==> src/rtl/vend_controller.sv <==
// vend_controller
//   Transaction sequencer for the vending machine. Accumulates coin credit,
//   validates selections against a packed price list and per-product stock
//   flags, drives the dispense motor through a vend_req/vend_ack handshake,
//   then returns change as one 5-unit chg_pulse per cycle.
//
// Optional feature: define VEND_TIMEOUT_EN to enable an idle counter that
//   auto-refunds credit after TIMEOUT_CYC quiet cycles in CREDIT.
//
// Ports:
//   clk          rising-edge clock
//   reset        asynchronous, active-high
//   coin_valid   single-cycle coin strobe, value on coin_val
//                (00=5, 01=10, 10=25, 11=100)
//   sel_valid    single-cycle selection strobe, product on sel_id
//   cancel       single-cycle refund request
//   stock_empty  per-product sold-out flags
//   vend_req     dispense request, held until vend_ack
//   vend_id      product being dispensed
//   vend_ack     motor-done strobe
//   coin_rej     pulse: previous-cycle coin was rejected
//   chg_pulse    one cycle per 5-unit change coin
//   credit       current credit in units
//   busy         high in VEND or CHANGE
//   err_soldout  pulse: selected product is sold out
//   err_funds    pulse: insufficient credit for selection
module vend_controller #(
    parameter int unsigned        NPROD       = 4,
    parameter logic [8*NPROD-1:0] PRICE_LIST  = 32'h644B3219,
    parameter logic [7:0]         MAX_CREDIT  = 8'd200,
    parameter logic [15:0]        TIMEOUT_CYC = 16'd1000
) (
    input  logic                     clk,
    input  logic                     reset,
    input  logic                     coin_valid,
    input  logic [1:0]               coin_val,
    input  logic                     sel_valid,
    input  logic [$clog2(NPROD)-1:0] sel_id,
    input  logic                     cancel,
    input  logic [NPROD-1:0]         stock_empty,
    output logic                     vend_req,
    output logic [$clog2(NPROD)-1:0] vend_id,
    input  logic                     vend_ack,
    output logic                     coin_rej,
    output logic                     chg_pulse,
    output logic [7:0]               credit,
    output logic                     busy,
    output logic                     err_soldout,
    output logic                     err_funds
);

    typedef enum logic [1:0] {IDLE, CREDIT, VEND, CHANGE} state_t;
    state_t state;

    function automatic logic [7:0] coin_units(input logic [1:0] code);
        case (code)
            2'b00:   return 8'd5;
            2'b01:   return 8'd10;
            2'b10:   return 8'd25;
            default: return 8'd100;
        endcase
    endfunction

    logic [7:0] price;
    logic [8:0] coin_sum;     // one extra bit so the limit check cannot wrap
    logic       coin_fits;
    logic       sel_accept;
    logic       refund;       // cancel in CREDIT, or idle timeout

    assign price      = PRICE_LIST[{sel_id, 3'b000} +: 8];
    assign coin_sum   = {1'b0, credit} + {1'b0, coin_units(coin_val)};
    assign coin_fits  = (coin_sum <= {1'b0, MAX_CREDIT});
    assign sel_accept = sel_valid && (state == CREDIT) &&
                        !stock_empty[sel_id] && (credit >= price);

`ifdef VEND_TIMEOUT_EN
    logic [15:0] idle_cnt;
    logic        timeout_hit;

    // Counts quiet cycles in CREDIT; any front-end activity restarts it.
    always_ff @(posedge clk or posedge reset) begin
        if (reset) begin
            idle_cnt <= '0;
        end else if (state != CREDIT || coin_valid || sel_valid || cancel) begin
            idle_cnt <= '0;
        end else begin
            idle_cnt <= idle_cnt + 16'd1;
        end
    end

    // Fires on the cycle the counter is about to reach TIMEOUT_CYC.
    assign timeout_hit = (state == CREDIT) && !coin_valid && !sel_valid &&
                         !cancel && (idle_cnt == TIMEOUT_CYC - 16'd1);
    assign refund      = (state == CREDIT) && (cancel || timeout_hit);
`else
    // Timeout disabled: parameter kept for interface compatibility only.
    logic unused_timeout;
    assign unused_timeout = ^TIMEOUT_CYC;
    assign refund         = (state == CREDIT) && cancel;
`endif

    always_ff @(posedge clk or posedge reset) begin
        if (reset) begin
            state       <= IDLE;
            vend_req    <= 1'b0;
            vend_id     <= '0;
            coin_rej    <= 1'b0;
            chg_pulse   <= 1'b0;
            credit      <= 8'd0;
            busy        <= 1'b0;
            err_soldout <= 1'b0;
            err_funds   <= 1'b0;
        end else begin
            coin_rej    <= 1'b0;
            err_soldout <= 1'b0;
            err_funds   <= 1'b0;
            case (state)
                IDLE, CREDIT: begin
                    if (refund) begin
                        coin_rej  <= coin_valid;
                        chg_pulse <= 1'b1;
                        busy      <= 1'b1;
                        state     <= CHANGE;
                    end else if (cancel) begin
                        // Cancel in IDLE does nothing but still outranks the coin.
                        coin_rej <= coin_valid;
                    end else begin
                        if (sel_valid) begin
                            if (state == IDLE)             err_funds   <= 1'b1;
                            else if (stock_empty[sel_id])  err_soldout <= 1'b1;
                            else if (credit < price)       err_funds   <= 1'b1;
                        end
                        if (sel_accept) begin
                            credit   <= credit - price;
                            vend_id  <= sel_id;
                            vend_req <= 1'b1;
                            busy     <= 1'b1;
                            state    <= VEND;
                            coin_rej <= coin_valid;
                        end else if (coin_valid) begin
                            if (coin_fits) begin
                                credit <= coin_sum[7:0];
                                state  <= CREDIT;
                            end else begin
                                coin_rej <= 1'b1;
                            end
                        end
                    end
                end
                VEND: begin
                    coin_rej <= coin_valid;
                    if (vend_ack) begin
                        vend_req <= 1'b0;
                        if (credit != 8'd0) begin
                            chg_pulse <= 1'b1;
                            state     <= CHANGE;
                        end else begin
                            busy  <= 1'b0;
                            state <= IDLE;
                        end
                    end
                end
                default: begin // CHANGE: credit shown this cycle is being paid out
                    coin_rej <= coin_valid;
                    credit   <= credit - 8'd5;
                    if (credit == 8'd5) begin
                        chg_pulse <= 1'b0;
                        busy      <= 1'b0;
                        state     <= IDLE;
                    end else begin
                        chg_pulse <= 1'b1;
                    end
                end
            endcase
        end
    end

endmodule
==> config.mk <==
export PLATFORM = asap7
export DESIGN_NAME = vend_controller
export DESIGN_NICKNAME = d
export VERILOG_FILES = /design/src/rtl/vend_controller.sv
export SDC_FILE = /design/constraint.sdc
export NUM_CORES = 1
export LEC_CHECK = 0
export ABC_AREA = 0
export BUFFER_PORTS_ARGS = -buffer_cell BUFx2_ASAP7_75t_R
export CORE_ASPECT_RATIO = 1.4
export CORE_UTILIZATION = 30
export CORNER = BC
export DETAILED_ROUTE_END_ITERATION = 10
export PLACE_DENSITY_LB_ADDON = 0.3
export RECOVER_POWER = 50
export SLEW_MARGIN = 25
export SYNTH_ARGS = -nofsm -noshare
export SYNTH_HDL_FRONTEND = slang
export SYNTH_SLANG_ARGS = --single-unit
==> constraint.sdc <==
# times in ps, capacitances in fF
create_clock -name clk -period 330 [get_ports clk]
set_clock_uncertainty 10 [all_clocks]
set_input_delay 66 -clock clk [delete_from_list [all_inputs] [get_ports clk]]
set_output_delay 66 -clock clk [all_outputs]
set_load 0.5 [all_outputs]
* Word level (Yosys, flattened, before mapping)
Index checks and enable logic that the tools add are counted.
** Cells by class
- Add/subtract/negate cells :: 3
- Bitwise logic cells :: 3
- Reduce and logical (&&, ||, !) cells :: 17
- Shifts and indexed selects :: 1
- Muxes and demuxes :: 52
- Eq/ne operators :: 18
- Magnitude comparators :: 4
** Operator list (number)
- $mux 8 :: 5
- $mux 1 :: 32
- $shiftx 32x6->8 const A :: 1
- $pmux 7 s3 :: 1
- $reduce_and 5->1 :: 4
- $mux 2 :: 8
- $pmux 8 s2 :: 1
- $ne 2x2->1 const B :: 7
- $ne 3x3->1 const B :: 4
- $add 8x8->9 :: 1
- $le 9x8->1 const B :: 1
- $eq 8x3->1 const B :: 1
- $ge 8x8->1 :: 1
- $lt 8x8->1 :: 1
- $ne 4x4->1 const B :: 2
- $reduce_bool 8->1 :: 1
- $sub 8x3->8 const B :: 1
- $sub 8x8->8 :: 1
- $pmux 1 s2 :: 3
- $eq 2x1->1 const B :: 2
- $eq 2x2->1 const B :: 2
- $logic_and 1x1->1 :: 4
- $logic_not 2->1 :: 2
- $pmux 2 s2 :: 1
- 9 further kinds :: 11
** Storage, ports and cells
- Register bits after elaboration :: 18
- Output and inout bits :: 16

* Logic depth before layout (Yosys ltp)
Gate-level depths: netlist of run 1.
- Depth in word-level cells :: 10
- Gate-level depth with buffers :: 15

* Worst setup path after synthesis of run 1
No wires, ideal clock.
- Path kind :: in2reg
- Start :: in sel_id[0]
- End :: reg credit[1]
- Stages :: 13
- Path buffers :: 3
- Data arrival time :: 347.2 ps
- Required time :: 305.2 ps
- Slack :: -42.0 ps
- Setup time :: 14.8 ps
- Path through :: BUFx2 BUFx2 XOR2x2 FAx1 INVx1 OA21x2 OAI21x1 AO31x2 AO21x1 OA21x2 BUFx3 AOI21x1 OA31x2
** On the way
- Word-level cells in the longest chain between the ends :: 9
- Elaborated cells on any way between the ends :: 15
- Classes of those cells :: add/sub (1); order compare (1); eq/ne (2); shift (1); mux (6); reduce/logical (4)
** Ends and longest elaborated chain
- start: declaration :: line 38 : input logic [$clog2(NPROD)-1:0] sel_id,
- branches (longest 9 deep; another with $ge 8x8->1)
- end signal: assignment :: line 134 : credit <= credit - price;
- end signal: assignment :: line 142 : credit <= coin_sum[7:0];
- end signal: assignment :: line 165 : credit <= credit - 8'd5;
- end: declaration :: line 46 : output logic [7:0] credit,
Several ways; the timed one is not identified. The select of a mux whose other input is x is not followed.
A chain may end at the register's enable or synchronous reset.

* Final worst setup path of run 1
- Start :: reg credit[0]
- End :: reg credit[4]
** On the way
- Word-level cells in the longest chain between the ends :: 7
- Elaborated cells on any way between the ends :: 15
- Classes of those cells :: add/sub (3); order compare (2); eq/ne (2); mux (6); reduce/logical (2)
** Ends and longest elaborated chain
- branches (longest 7 deep; another with $add 8x8->9)
Several ways; the timed one is not identified. The select of a mux whose other input is x is not followed.

==> results of run 1 <==
[cell type report]
cell class / count / area share [%]
tap: 94 / 6.229
inverter: 32 / 3.313
clock buffer: 4 / 1.093
multi-input combinational: 221 / 57.06
timing repair buffer: 77 / 15.01
sequential: 18 / 15.51
tie: 18 / 1.789
[sequential cells by signal, summed over array words and instances, names as in the netlist]
signal,cells
err_soldout,1
busy,1
err_funds,1
coin_rej,1
credit,8
vend_id,2
chg_pulse,1
state,2
vend_req,1
[power groups by stage]
| stage | sequential [mW] | clock (mW) | combinational (mW) |
|---|---|---|---|
| 6_report | 0.181 | 0.0620 | 1.15 |
| 5_1_grt | 0.184 | 0.0654 | 1.19 |
| 4_1_cts | 0.181 | 0.0629 | 1.15 |
| 3_5_place_dp | 0.183 | 0 | 1.15 |
| 3_3_place_gp | 0.183 | 0 | 1.14 |
| 2_1_floorplan | 0.163 | 0 | 0.967 |
[per-stage QoR]
stage	util, %	hold WS [ps]	worst slack [ps]	total power, mW	TNS (ps)
floorplan	-	36.91	-9.990	1.130	-32.18
global placement	37.14	38.25	-5.628	1.327	-16.35
detailed placement	37.14	38.37	-6.998	1.332	-28.44
CTS	37.55	31.46	19.67	1.395	0
global route	37.55	31.00	11.56	1.443	0
finish	37.55	31.32	18.70	1.391	0
[synthesized netlist by cell type, types with 8 or more instances]
master / count / area (sq um)
AOI21x1: 8 / 0.9331
OR4x1: 8 / 0.8165
OA21x2: 23 / 2.347
AND3x1: 16 / 1.400
BUFx2: 11 / 0.8019
NAND2x1: 17 / 1.487
AO21x1: 20 / 1.750
OAI21x1: 10 / 1.166
INVx1: 28 / 1.225
OR3x1: 12 / 1.050
OA211x2: 11 / 1.283
DFFASRHQNx1: 18 / 6.823
NOR2x1: 9 / 0.7873
XNOR2x2: 17 / 2.726
AND2x2: 14 / 1.225
[kinds of logic (layout without fill, tap and decap cells)]
| logic type | after synthesis | after routing |
|---|---|---|
| adders and majority gates | 7 | 7 |
| xor gates and xnor gates | 21 | 21 |
| other | 1 | 18 |
| AOI/OAI and AO/OA | 91 | 91 |
| buffers and inverters | 57 | 113 |
| and+or+nand+nor | 102 | 102 |
| DFF | 18 | 18 |
[worst register-to-register path: stages (launching register included)]
cell,delay (ps)
DFFASRHQNx1,45
BUFx3,17
BUFx3,19
NOR2x1,19
AO32x1,28
OR3x2,34
OR4x1,28
AND5x1,24
OA211x2,35
OR4x2,33
OAI21x1,6
[final timing paths]
path	start	end	slack (ps)	cells past startpoint
worst max-delay path	credit[0]	credit[4]	19	10
worst max register to register	credit[0]	credit[4]	19	10
worst min-delay path	cancel	err_funds	31	2
worst min register to register	vend_id[1]	vend_id[1]	38	2
max in group asynchronous	reset	credit[5]	248	2
min in group asynchronous	reset	vend_id[1]	41	2
[per-layer routing]
layer	vias up	routed length, um
M1	1167	-
M2	1646	311
M3	130	484
M4	13	53
M5	2	12
M6	0	0
M7	-	0
==> flow_summary.yaml, run 1 <==
yosys:
  synth-simple-area-share_pct: 26.50
  synth_ff_type: "DFFASRHQNx1"
  synth_comb_area_leader: "compound AO/OA/AOI/OAI gates"
  ys_seq_area_share_pct: 18.82
  ys_seq_elements: 18
  synth-xor-area-share_pct: 9.369
  ys_async_sr_fraction_pct: 100.0
  synth_area_sq_um: 36.26
  yosysWarnings: 1
  syn_avg_cell_area_sq_um: 0.1221
  synth_cell_type_count: 42
  synth_fa_ha_area_share_pct: 3.337
  syn_inst: 297
  synth_compound_area_share_pct: 29.84
clock_network:
  post-cts-setup-buffers: 0
  cts_tree: "built"
  cts.root.buffer_cell: "BUFx4"
  ctsHtreeMaxLevel: 1
  cts_sinks: 18
  cts_resized: 0
  path_clk_slew_ps: 16
  numCtsBuffers: 3
  holdBufCountCts: 0
  clkLatencyLatePin_ps: 38
  clockBufferDepth: 2
global_routing:
  grt_pass1_wl_mm: 1.377
  grt_busiest_layer: "M3"
  grt_use_m3_pct: 14.63
  grtUsagem4_pct: 0.8942
  grt_max_degree: 20
  grt_pass1_vias: 2767
  grt_overflow: 0
  grt.total_usage_pct: 6.329
  globalRoutem2Util_pct: 13.61
route:
  drt_first_iter_violations: 67
  drc: 0
  dr.pass1.iters: 3
  post_drt_wl_per_cell_um: 1.856
  vias: 2958
  postRouteAntennaNets: 0
  wl_um: 861
  vias_per_cell: 6.375
min_path:
  hp-class: "input pin to flip-flop"
critical_path:
  slowest_stage: "DFFASRHQNx1"
  critPathBufInv: 2
  cp_common_cell: "BUFx3"
  cp_top_family: "simple AND/OR/NAND/NOR gates"
  startpoint_type: "flip-flop"
  path_cells: "BUFx3, BUFx3, NOR2x1, AO32x1, OR3x2, OR4x1, AND5x1, OA211x2, OR4x2, OAI21x1"
  crit_arrival_ps: 327
  crit_fanout: 8
  required_ps: 346
  slowest_delay_ps: 45
  crit_path_end_kind: "flip-flop"
  critPathKind: "flip-flop to flip-flop"
floorplanning:
  dieArea_sq_um: 169.4
  die-width_um: 11.29
  ios: 30
  core-area_sq_um: 117.2
  start_util_pct: 30.94
  fp.dieH_um: 15.01
  fp-row-count: 47
layout:
  diodes: 0
  syn2layout_area_growth_pct: 21.35
  final_cell_mix: "43 x BUFx3, 29 x BUFx2, 28 x INVx1"
  postLayoutCellArea_sq_um: 44.00
  seq_area_sq_um: 6.823
  drive_gt1_share_pct: 47.84
  final_nets: 389
  multi_input_area_sq_um: 25.11
  final_common_cell: "BUFx3"
  final.fill_count: 645
  fin_cells: 464
power_and_ir_drop:
  p_leak_nw: 26.16
  clkPwrFrac_pct: 4.5
  swShare_pct: 42.19
  intPower_uw: 804.0
  p_per_area_nw_per_um2: 31610
  ir_drop_uv: 5459
  combPwrFrac_pct: 82.6
  seqPwrFrac_pct: 13.0
  p_sw_uw: 586.8
timing:
  hold_viol_final: 0
  finalMaxSlewViolations: 0
  worst_pin_slew_ps: 115.2
  setup_viol: 0
  final.period_utilization_pct: 94.33
  max_slew_margin_pct: 63.99
  min_period_ps: 311.3
  max_freq_mhz: 3212
  rsz0062_at_grt: "no"
placement:
  gp_congestion: 0.5688
  dpl_cell_area_sq_um: 43.52
  dp_hpwl_um: 716.7
  port_buffers: 29
  post-place-cells: 460
outcome:
  status: "complete, no violations"
run:
  maxCapViolCount: 0
Power figures use the tool's default switching activity.
==> inputs of run 2 (changes only) <==
--- a/config.mk
+++ b/config.mk
@@ -7,8 +7,8 @@
 export LEC_CHECK = 0
 export ABC_AREA = 0
 export BUFFER_PORTS_ARGS = -buffer_cell BUFx2_ASAP7_75t_R
-export CORE_ASPECT_RATIO = 1.4
-export CORE_UTILIZATION = 30
+export CORE_ASPECT_RATIO = 0.5
+export CORE_UTILIZATION = 45
 export CORNER = BC
 export DETAILED_ROUTE_END_ITERATION = 10
 export PLACE_DENSITY_LB_ADDON = 0.3
==> constraint.sdc (replaced) <==
# times in ps, capacitances in fF
create_clock -name clk -period 282 [get_ports clk]
set_clock_uncertainty 10 [all_clocks]
set_input_delay 56.4 -clock clk [delete_from_list [all_inputs] [get_ports clk]]
set_output_delay 56.4 -clock clk [all_outputs]
set_load 0.5 [all_outputs]
==> run 2 against run 1 <==
Effect of this change: the run now ends with negative setup slack unresolved; cell area up 0.40%; clock power down 11%; critical path depth up 4; setup slack worse by 43 ps; utilization up 19 points; global-route usage up 2.5 points; power up 21%; non-clock buffer count up 17; sequential share of layout area down 0.061 points; maximum frequency up 1.7%; combinational power up 23%; critical path type unchanged; largest cell class unchanged.
==> flow_summary.yaml, run 2 (synthesis gave the netlist of run 1 again) <==
critical_path:
  crit_path_end_kind: "flip-flop"
  slowest_stage: "DFFASRHQNx1"
  slowest_delay_ps: 44
  path_cells: "BUFx3, AND2x2, FAx1, INVx1, AO21x1, OAI21x1, AND2x2, FAx1, MAJx2, MAJx2, OR2x2, OA21x2, OAI21x1, AO31x2"
  crit_fanout: 3
  critPathKind: "flip-flop to flip-flop"
  crit_arrival_ps: 321
  required_ps: 297
  startpoint_type: "flip-flop"
floorplanning:
  die-width_um: 14.69
  start_util_pct: 46.21
  ios: 30
  fp.dieH_um: 8.347
  dieArea_sq_um: 122.7
  core-area_sq_um: 78.47
  fp-row-count: 23
layout:
  diodes: 0
  final_nets: 406
  largest_reg_flops: 8
  regMostFlops: "credit"
  top_regs: "credit: 8 flops, state: 2 flops, vend_id: 2 flops"
  drive_gt1_share_pct: 50.52
  final_util_pct: 56.30
  final_cell_mix: "56 x BUFx3, 29 x BUFx2, 28 x INVx1"
  postLayoutCellArea_sq_um: 44.18
  final_common_cell: "BUFx3"
  syn2layout_area_growth_pct: 21.84
timing:
  fin_ws_ps: -24.07
  setup_viol: 11
  finalMaxSlewViolations: 0
  timing.hold.ws_ps: 22.37
  hold_viol_final: 0
  worst_pin_slew_ps: 111.2
  final.period_utilization_pct: 108.5
  max_slew_margin_pct: 65.26
  min_period_ps: 306.1
  rsz0062_at_grt: "yes"
  max_freq_mhz: 3267
run:
  maxCapViolCount: 0
clock_network:
  clkLatencyLatePin_ps: 38
  numCtsBuffers: 3
  cts.root.buffer_cell: "BUFx4"
  cts_tree: "built"
  path_clk_slew_ps: 15
  ctsHtreeMaxLevel: 1
  clockBufferDepth: 2
  cts_sinks: 18
global_routing:
  grt_pass1_wl_mm: 1.391
  grt_max_degree: 19
  grt_overflow: 0
  grt_pass1_vias: 2907
  grt.total_usage_pct: 8.828
route:
  vias: 3147
  wl_um: 856
  postRouteAntennaNets: 0
  drt_first_iter_violations: 92
  drc: 0
  vias_per_cell: 7.285
  dr.pass1.iters: 4
  post_drt_wl_per_cell_um: 1.981
placement:
  port_buffers: 29
  dpl_cell_area_sq_um: 43.54
  gp_congestion: 0.5963
  dp_hpwl_um: 706
  pre_cts_ws_ps: -49.28
power_and_ir_drop:
  p_leak_nw: 27.65
  p_per_area_nw_per_um2: 38050
  ir_drop_uv: 13010
  power_mw: 1.681
outcome:
  status: "finished, violations left"
  violations: "negative setup slack"
min_path:
  hp-class: "input pin to flip-flop"
run 2: power breakdown:
group | total, mW | internal (mW) | switching, mW
combinational | 1.42 | 0.793 | 0.623
clock | 0.0550 | 0.0257 | 0.0293
sequential | 0.210 | 0.160 | 0.0505
run 2: layout make-up:
cell class	count	area, sq um
repair buffers	94	8.325
tie cells	18	0.7873
flip-flops and latches	18	6.823
well taps	46	1.341
fillers	430	34.29
clock buffers	3	0.3062
inverters	32	1.458
multi-input cells	221	25.14
run 2: worst paths after layout:
check                                start         end  slack, ps  depth (start not counted)
min in group asynchronous            reset    vend_req         33                          2
worst min register to register  vend_id[0]  vend_id[0]         39                          2
worst min-delay path                cancel   err_funds         22                          2
worst max register to register   credit[0]   credit[7]        -24                         14
max in group asynchronous            reset   credit[4]        211                          2
worst max-delay path             credit[0]   credit[7]        -24                         14
run 2: what timing repair did:
item / 4_1_cts / 5_1_grt
setup buffers: 2 / 1
hold buffers: 0 / 0
setup endpoints to repair: 11 / 11
pin swaps: 3 / 2
gates resized for setup: 0 / 1
run 2: per-layer routing:
layer / routed length (um) / part of all wire, % / vias up / global-route usage [%]
M7: 0 / 0 / - / 0
M6: 0 / 0 / 0 / 0
M5: 22 / 2.6 / 0 / 2.141
M4: 97 / 11 / 20 / 0.9775
M3: 404 / 47 / 205 / 17.60
M2: 330 / 39 / 1723 / 21.95
M1: - / - / 1199 / -
run 2: worst max-delay path: cells and delay by family (launching register included):
family,cells,cell delay (ps)
fa+ha+maj,4,80
compound gates,5,72
simple gates,3,51
flops,1,44
buf+inv,2,34
run 2: metrics by stage:
step	std cells	TNS, ps
6_report	432	-221.1
5_1_grt	432	-329.0
4_1_cts	431	-219.1
3_5_place_dp	426	-483.6
3_3_place_gp	426	-423.9
2_1_floorplan	314	-398.8
==> inputs of run 3 (changes only) <==
--- a/config.mk
+++ b/config.mk
@@ -10,6 +10,7 @@
 export CORE_ASPECT_RATIO = 0.5
 export CORE_UTILIZATION = 45
 export CORNER = BC
+export CTS_CLUSTER_SIZE = 12
 export DETAILED_ROUTE_END_ITERATION = 10
 export PLACE_DENSITY_LB_ADDON = 0.3
 export RECOVER_POWER = 50
==> constraint.sdc (replaced) <==
# times in ps, capacitances in fF
create_clock -name clk -period 281 [get_ports clk]
set_clock_uncertainty 10 [all_clocks]
set_input_delay 56.2 -clock clk [delete_from_list [all_inputs] [get_ports clk]]
set_output_delay 56.2 -clock clk [all_outputs]
set_load 0.5 [all_outputs]
==> run 3 against run 2 <==
Effect of this change: the flow still finishes with violations (negative setup slack); clock power about the same; cell area up 0.26%; die area unchanged; largest cell class unchanged; highest routed layer unchanged; largest power group unchanged.
==> flow_summary.yaml, run 3 (synthesis gave the netlist of run 1 again) <==
critical_path:
  slowest_delay_ps: 47
  crit_arrival_ps: 321
  slowest_stage: "DFFASRHQNx1"
  cp_top_family: "compound AO/OA/AOI/OAI gates"
  required_ps: 297
  startpoint_type: "flip-flop"
  crit_fanout: 5
  critPathKind: "flip-flop to flip-flop"
  path_cells: "BUFx3, BUFx4f, BUFx6f, AOI211x1, AO221x1, BUFx3, NOR2x1, OA31x2, OA211x2, OR2x2, BUFx6f, AO211x2, OA21x2"
  critPathBufInv: 5
  crit_path_end_kind: "flip-flop"
floorplanning:
  ios: 30
  fp.dieH_um: 8.347
  core-area_sq_um: 78.47
  start_util_pct: 46.21
  fp-row-count: 23
  die-width_um: 14.69
  dieArea_sq_um: 122.7
outcome:
  violations: "negative setup slack"
  status: "finished, violations left"
power_and_ir_drop:
  power_mw: 1.682
  p_leak_nw: 27.87
  p_per_area_nw_per_um2: 37970
  ir_drop_uv: 13380
clock_network:
  numCtsBuffers: 3
  holdBufCountCts: 0
  clkLatencyLatePin_ps: 38
  path_clk_slew_ps: 15
  clockBufferDepth: 2
  cts.root.buffer_cell: "BUFx4"
  cts_tree: "built"
  ctsHtreeMaxLevel: 1
  cts_sinks: 18
route:
  route.m4.wl_um: 96
  wl_um: 852
  postRouteAntennaNets: 0
  dr.pass1.iters: 4
  dr_wl_m3_um: 418
  drc: 0
  wl_m2_um: 318
  post_drt_wl_per_cell_um: 1.977
  vias_per_cell: 7.227
  vias: 3115
  drt_first_iter_violations: 61
placement:
  port_buffers: 29
  dpl_cell_area_sq_um: 43.57
  gp_congestion: 0.5762
  dp_hpwl_um: 694.7
timing:
  fin_ws_ps: -23.47
  final.period_utilization_pct: 108.4
  setup_viol: 11
  worst_pin_slew_ps: 113.6
  hold_viol_final: 0
  min_period_ps: 304.5
  max_freq_mhz: 3284
  max_slew_margin_pct: 64.49
  finalMaxSlewViolations: 0
  rsz0062_at_grt: "yes"
global_routing:
  grt_overflow: 0
  grt_max_degree: 19
  grt.total_usage_pct: 8.597
  grt_pass1_vias: 2892
  grt_pass1_wl_mm: 1.354
layout:
  syn2layout_area_growth_pct: 22.16
  seq_area_sq_um: 6.823
  final_util_pct: 56.45
  drive_gt1_share_pct: 50.65
  final_cell_mix: "53 x BUFx3, 29 x BUFx2, 27 x INVx1"
  final_nets: 405
  final.fill_count: 456
  postLayoutCellArea_sq_um: 44.29
  multi_input_area_sq_um: 25.24
  final_common_cell: "BUFx3"
  largest_reg_flops: 8
  regMostFlops: "credit"
  top_regs: "credit: 8 flops, state: 2 flops, vend_id: 2 flops"
  diodes: 0
run:
  maxCapViolCount: 0
min_path:
  hp-class: "input pin to flip-flop"
-- run 3: changes by cell type in the layout (fill, tap and decap cells not counted), sizes merged --
cell,before,now
BUF,97,96
-- run 3: what timing repair did --
item                                    CTS  global route
pin swaps                                19            11
gates resized for setup                   4             0
gates cloned                              0             0
endpoints found under the setup margin   11            11
setup buffers                             3             0
-- run 3: layout make-up --
cell class	instances	share of cell area (%)
Clock buffer	3	0.6912
Tie cell	18	1.777
Inverter	32	3.325
Tap cell	46	3.028
Timing Repair Buffer	93	18.80
Sequential cell	18	15.40
Multi-Input combinational cell	221	56.98
-- run 3: final timing paths --
kind                       startpoint    endpoint  slack (ps)  depth (start not counted)
setup / recovery            credit[0]    state[0]         -23                         13
hold / removal                 cancel   err_funds          22                          2
hold reg to reg            vend_id[1]  vend_id[1]          39                          2
setup reg to reg            credit[0]    state[0]         -23                         13
min in group asynchronous       reset        busy          33                          2
max in group asynchronous       reset   credit[2]         209                          2
-- run 3: routing by layer --
metal,vias up,global-route usage (%),share of wire [%]
M3,226,18.15,49
M7,-,0,0
M4,21,1.140,11
M6,0,0,0
M5,0,1.784,2.2
M2,1671,20.30,37
M1,1197,-,-
-- run 3: power by group --
group / internal, mW / switching (mW)
Combinational: 0.792 / 0.632
Sequential: 0.160 / 0.0429
Clock: 0.0258 / 0.0293
Total: 0.978 / 0.704
-- run 3: through the flow --
stage / cells / hold WS (ps) / setup WS (ps) / setup TNS, ps
after floorplan: 314 / 36.89 / -49.06 / -409.2
after global placement: 425 / 37.98 / -44.30 / -442.5
after detailed placement: 425 / 38.40 / -47.09 / -473.8
after CTS: 431 / 21.75 / -20.75 / -194.6
after global routing: 431 / 22.28 / -31.12 / -285.7
final: 431 / 21.76 / -23.47 / -225.5
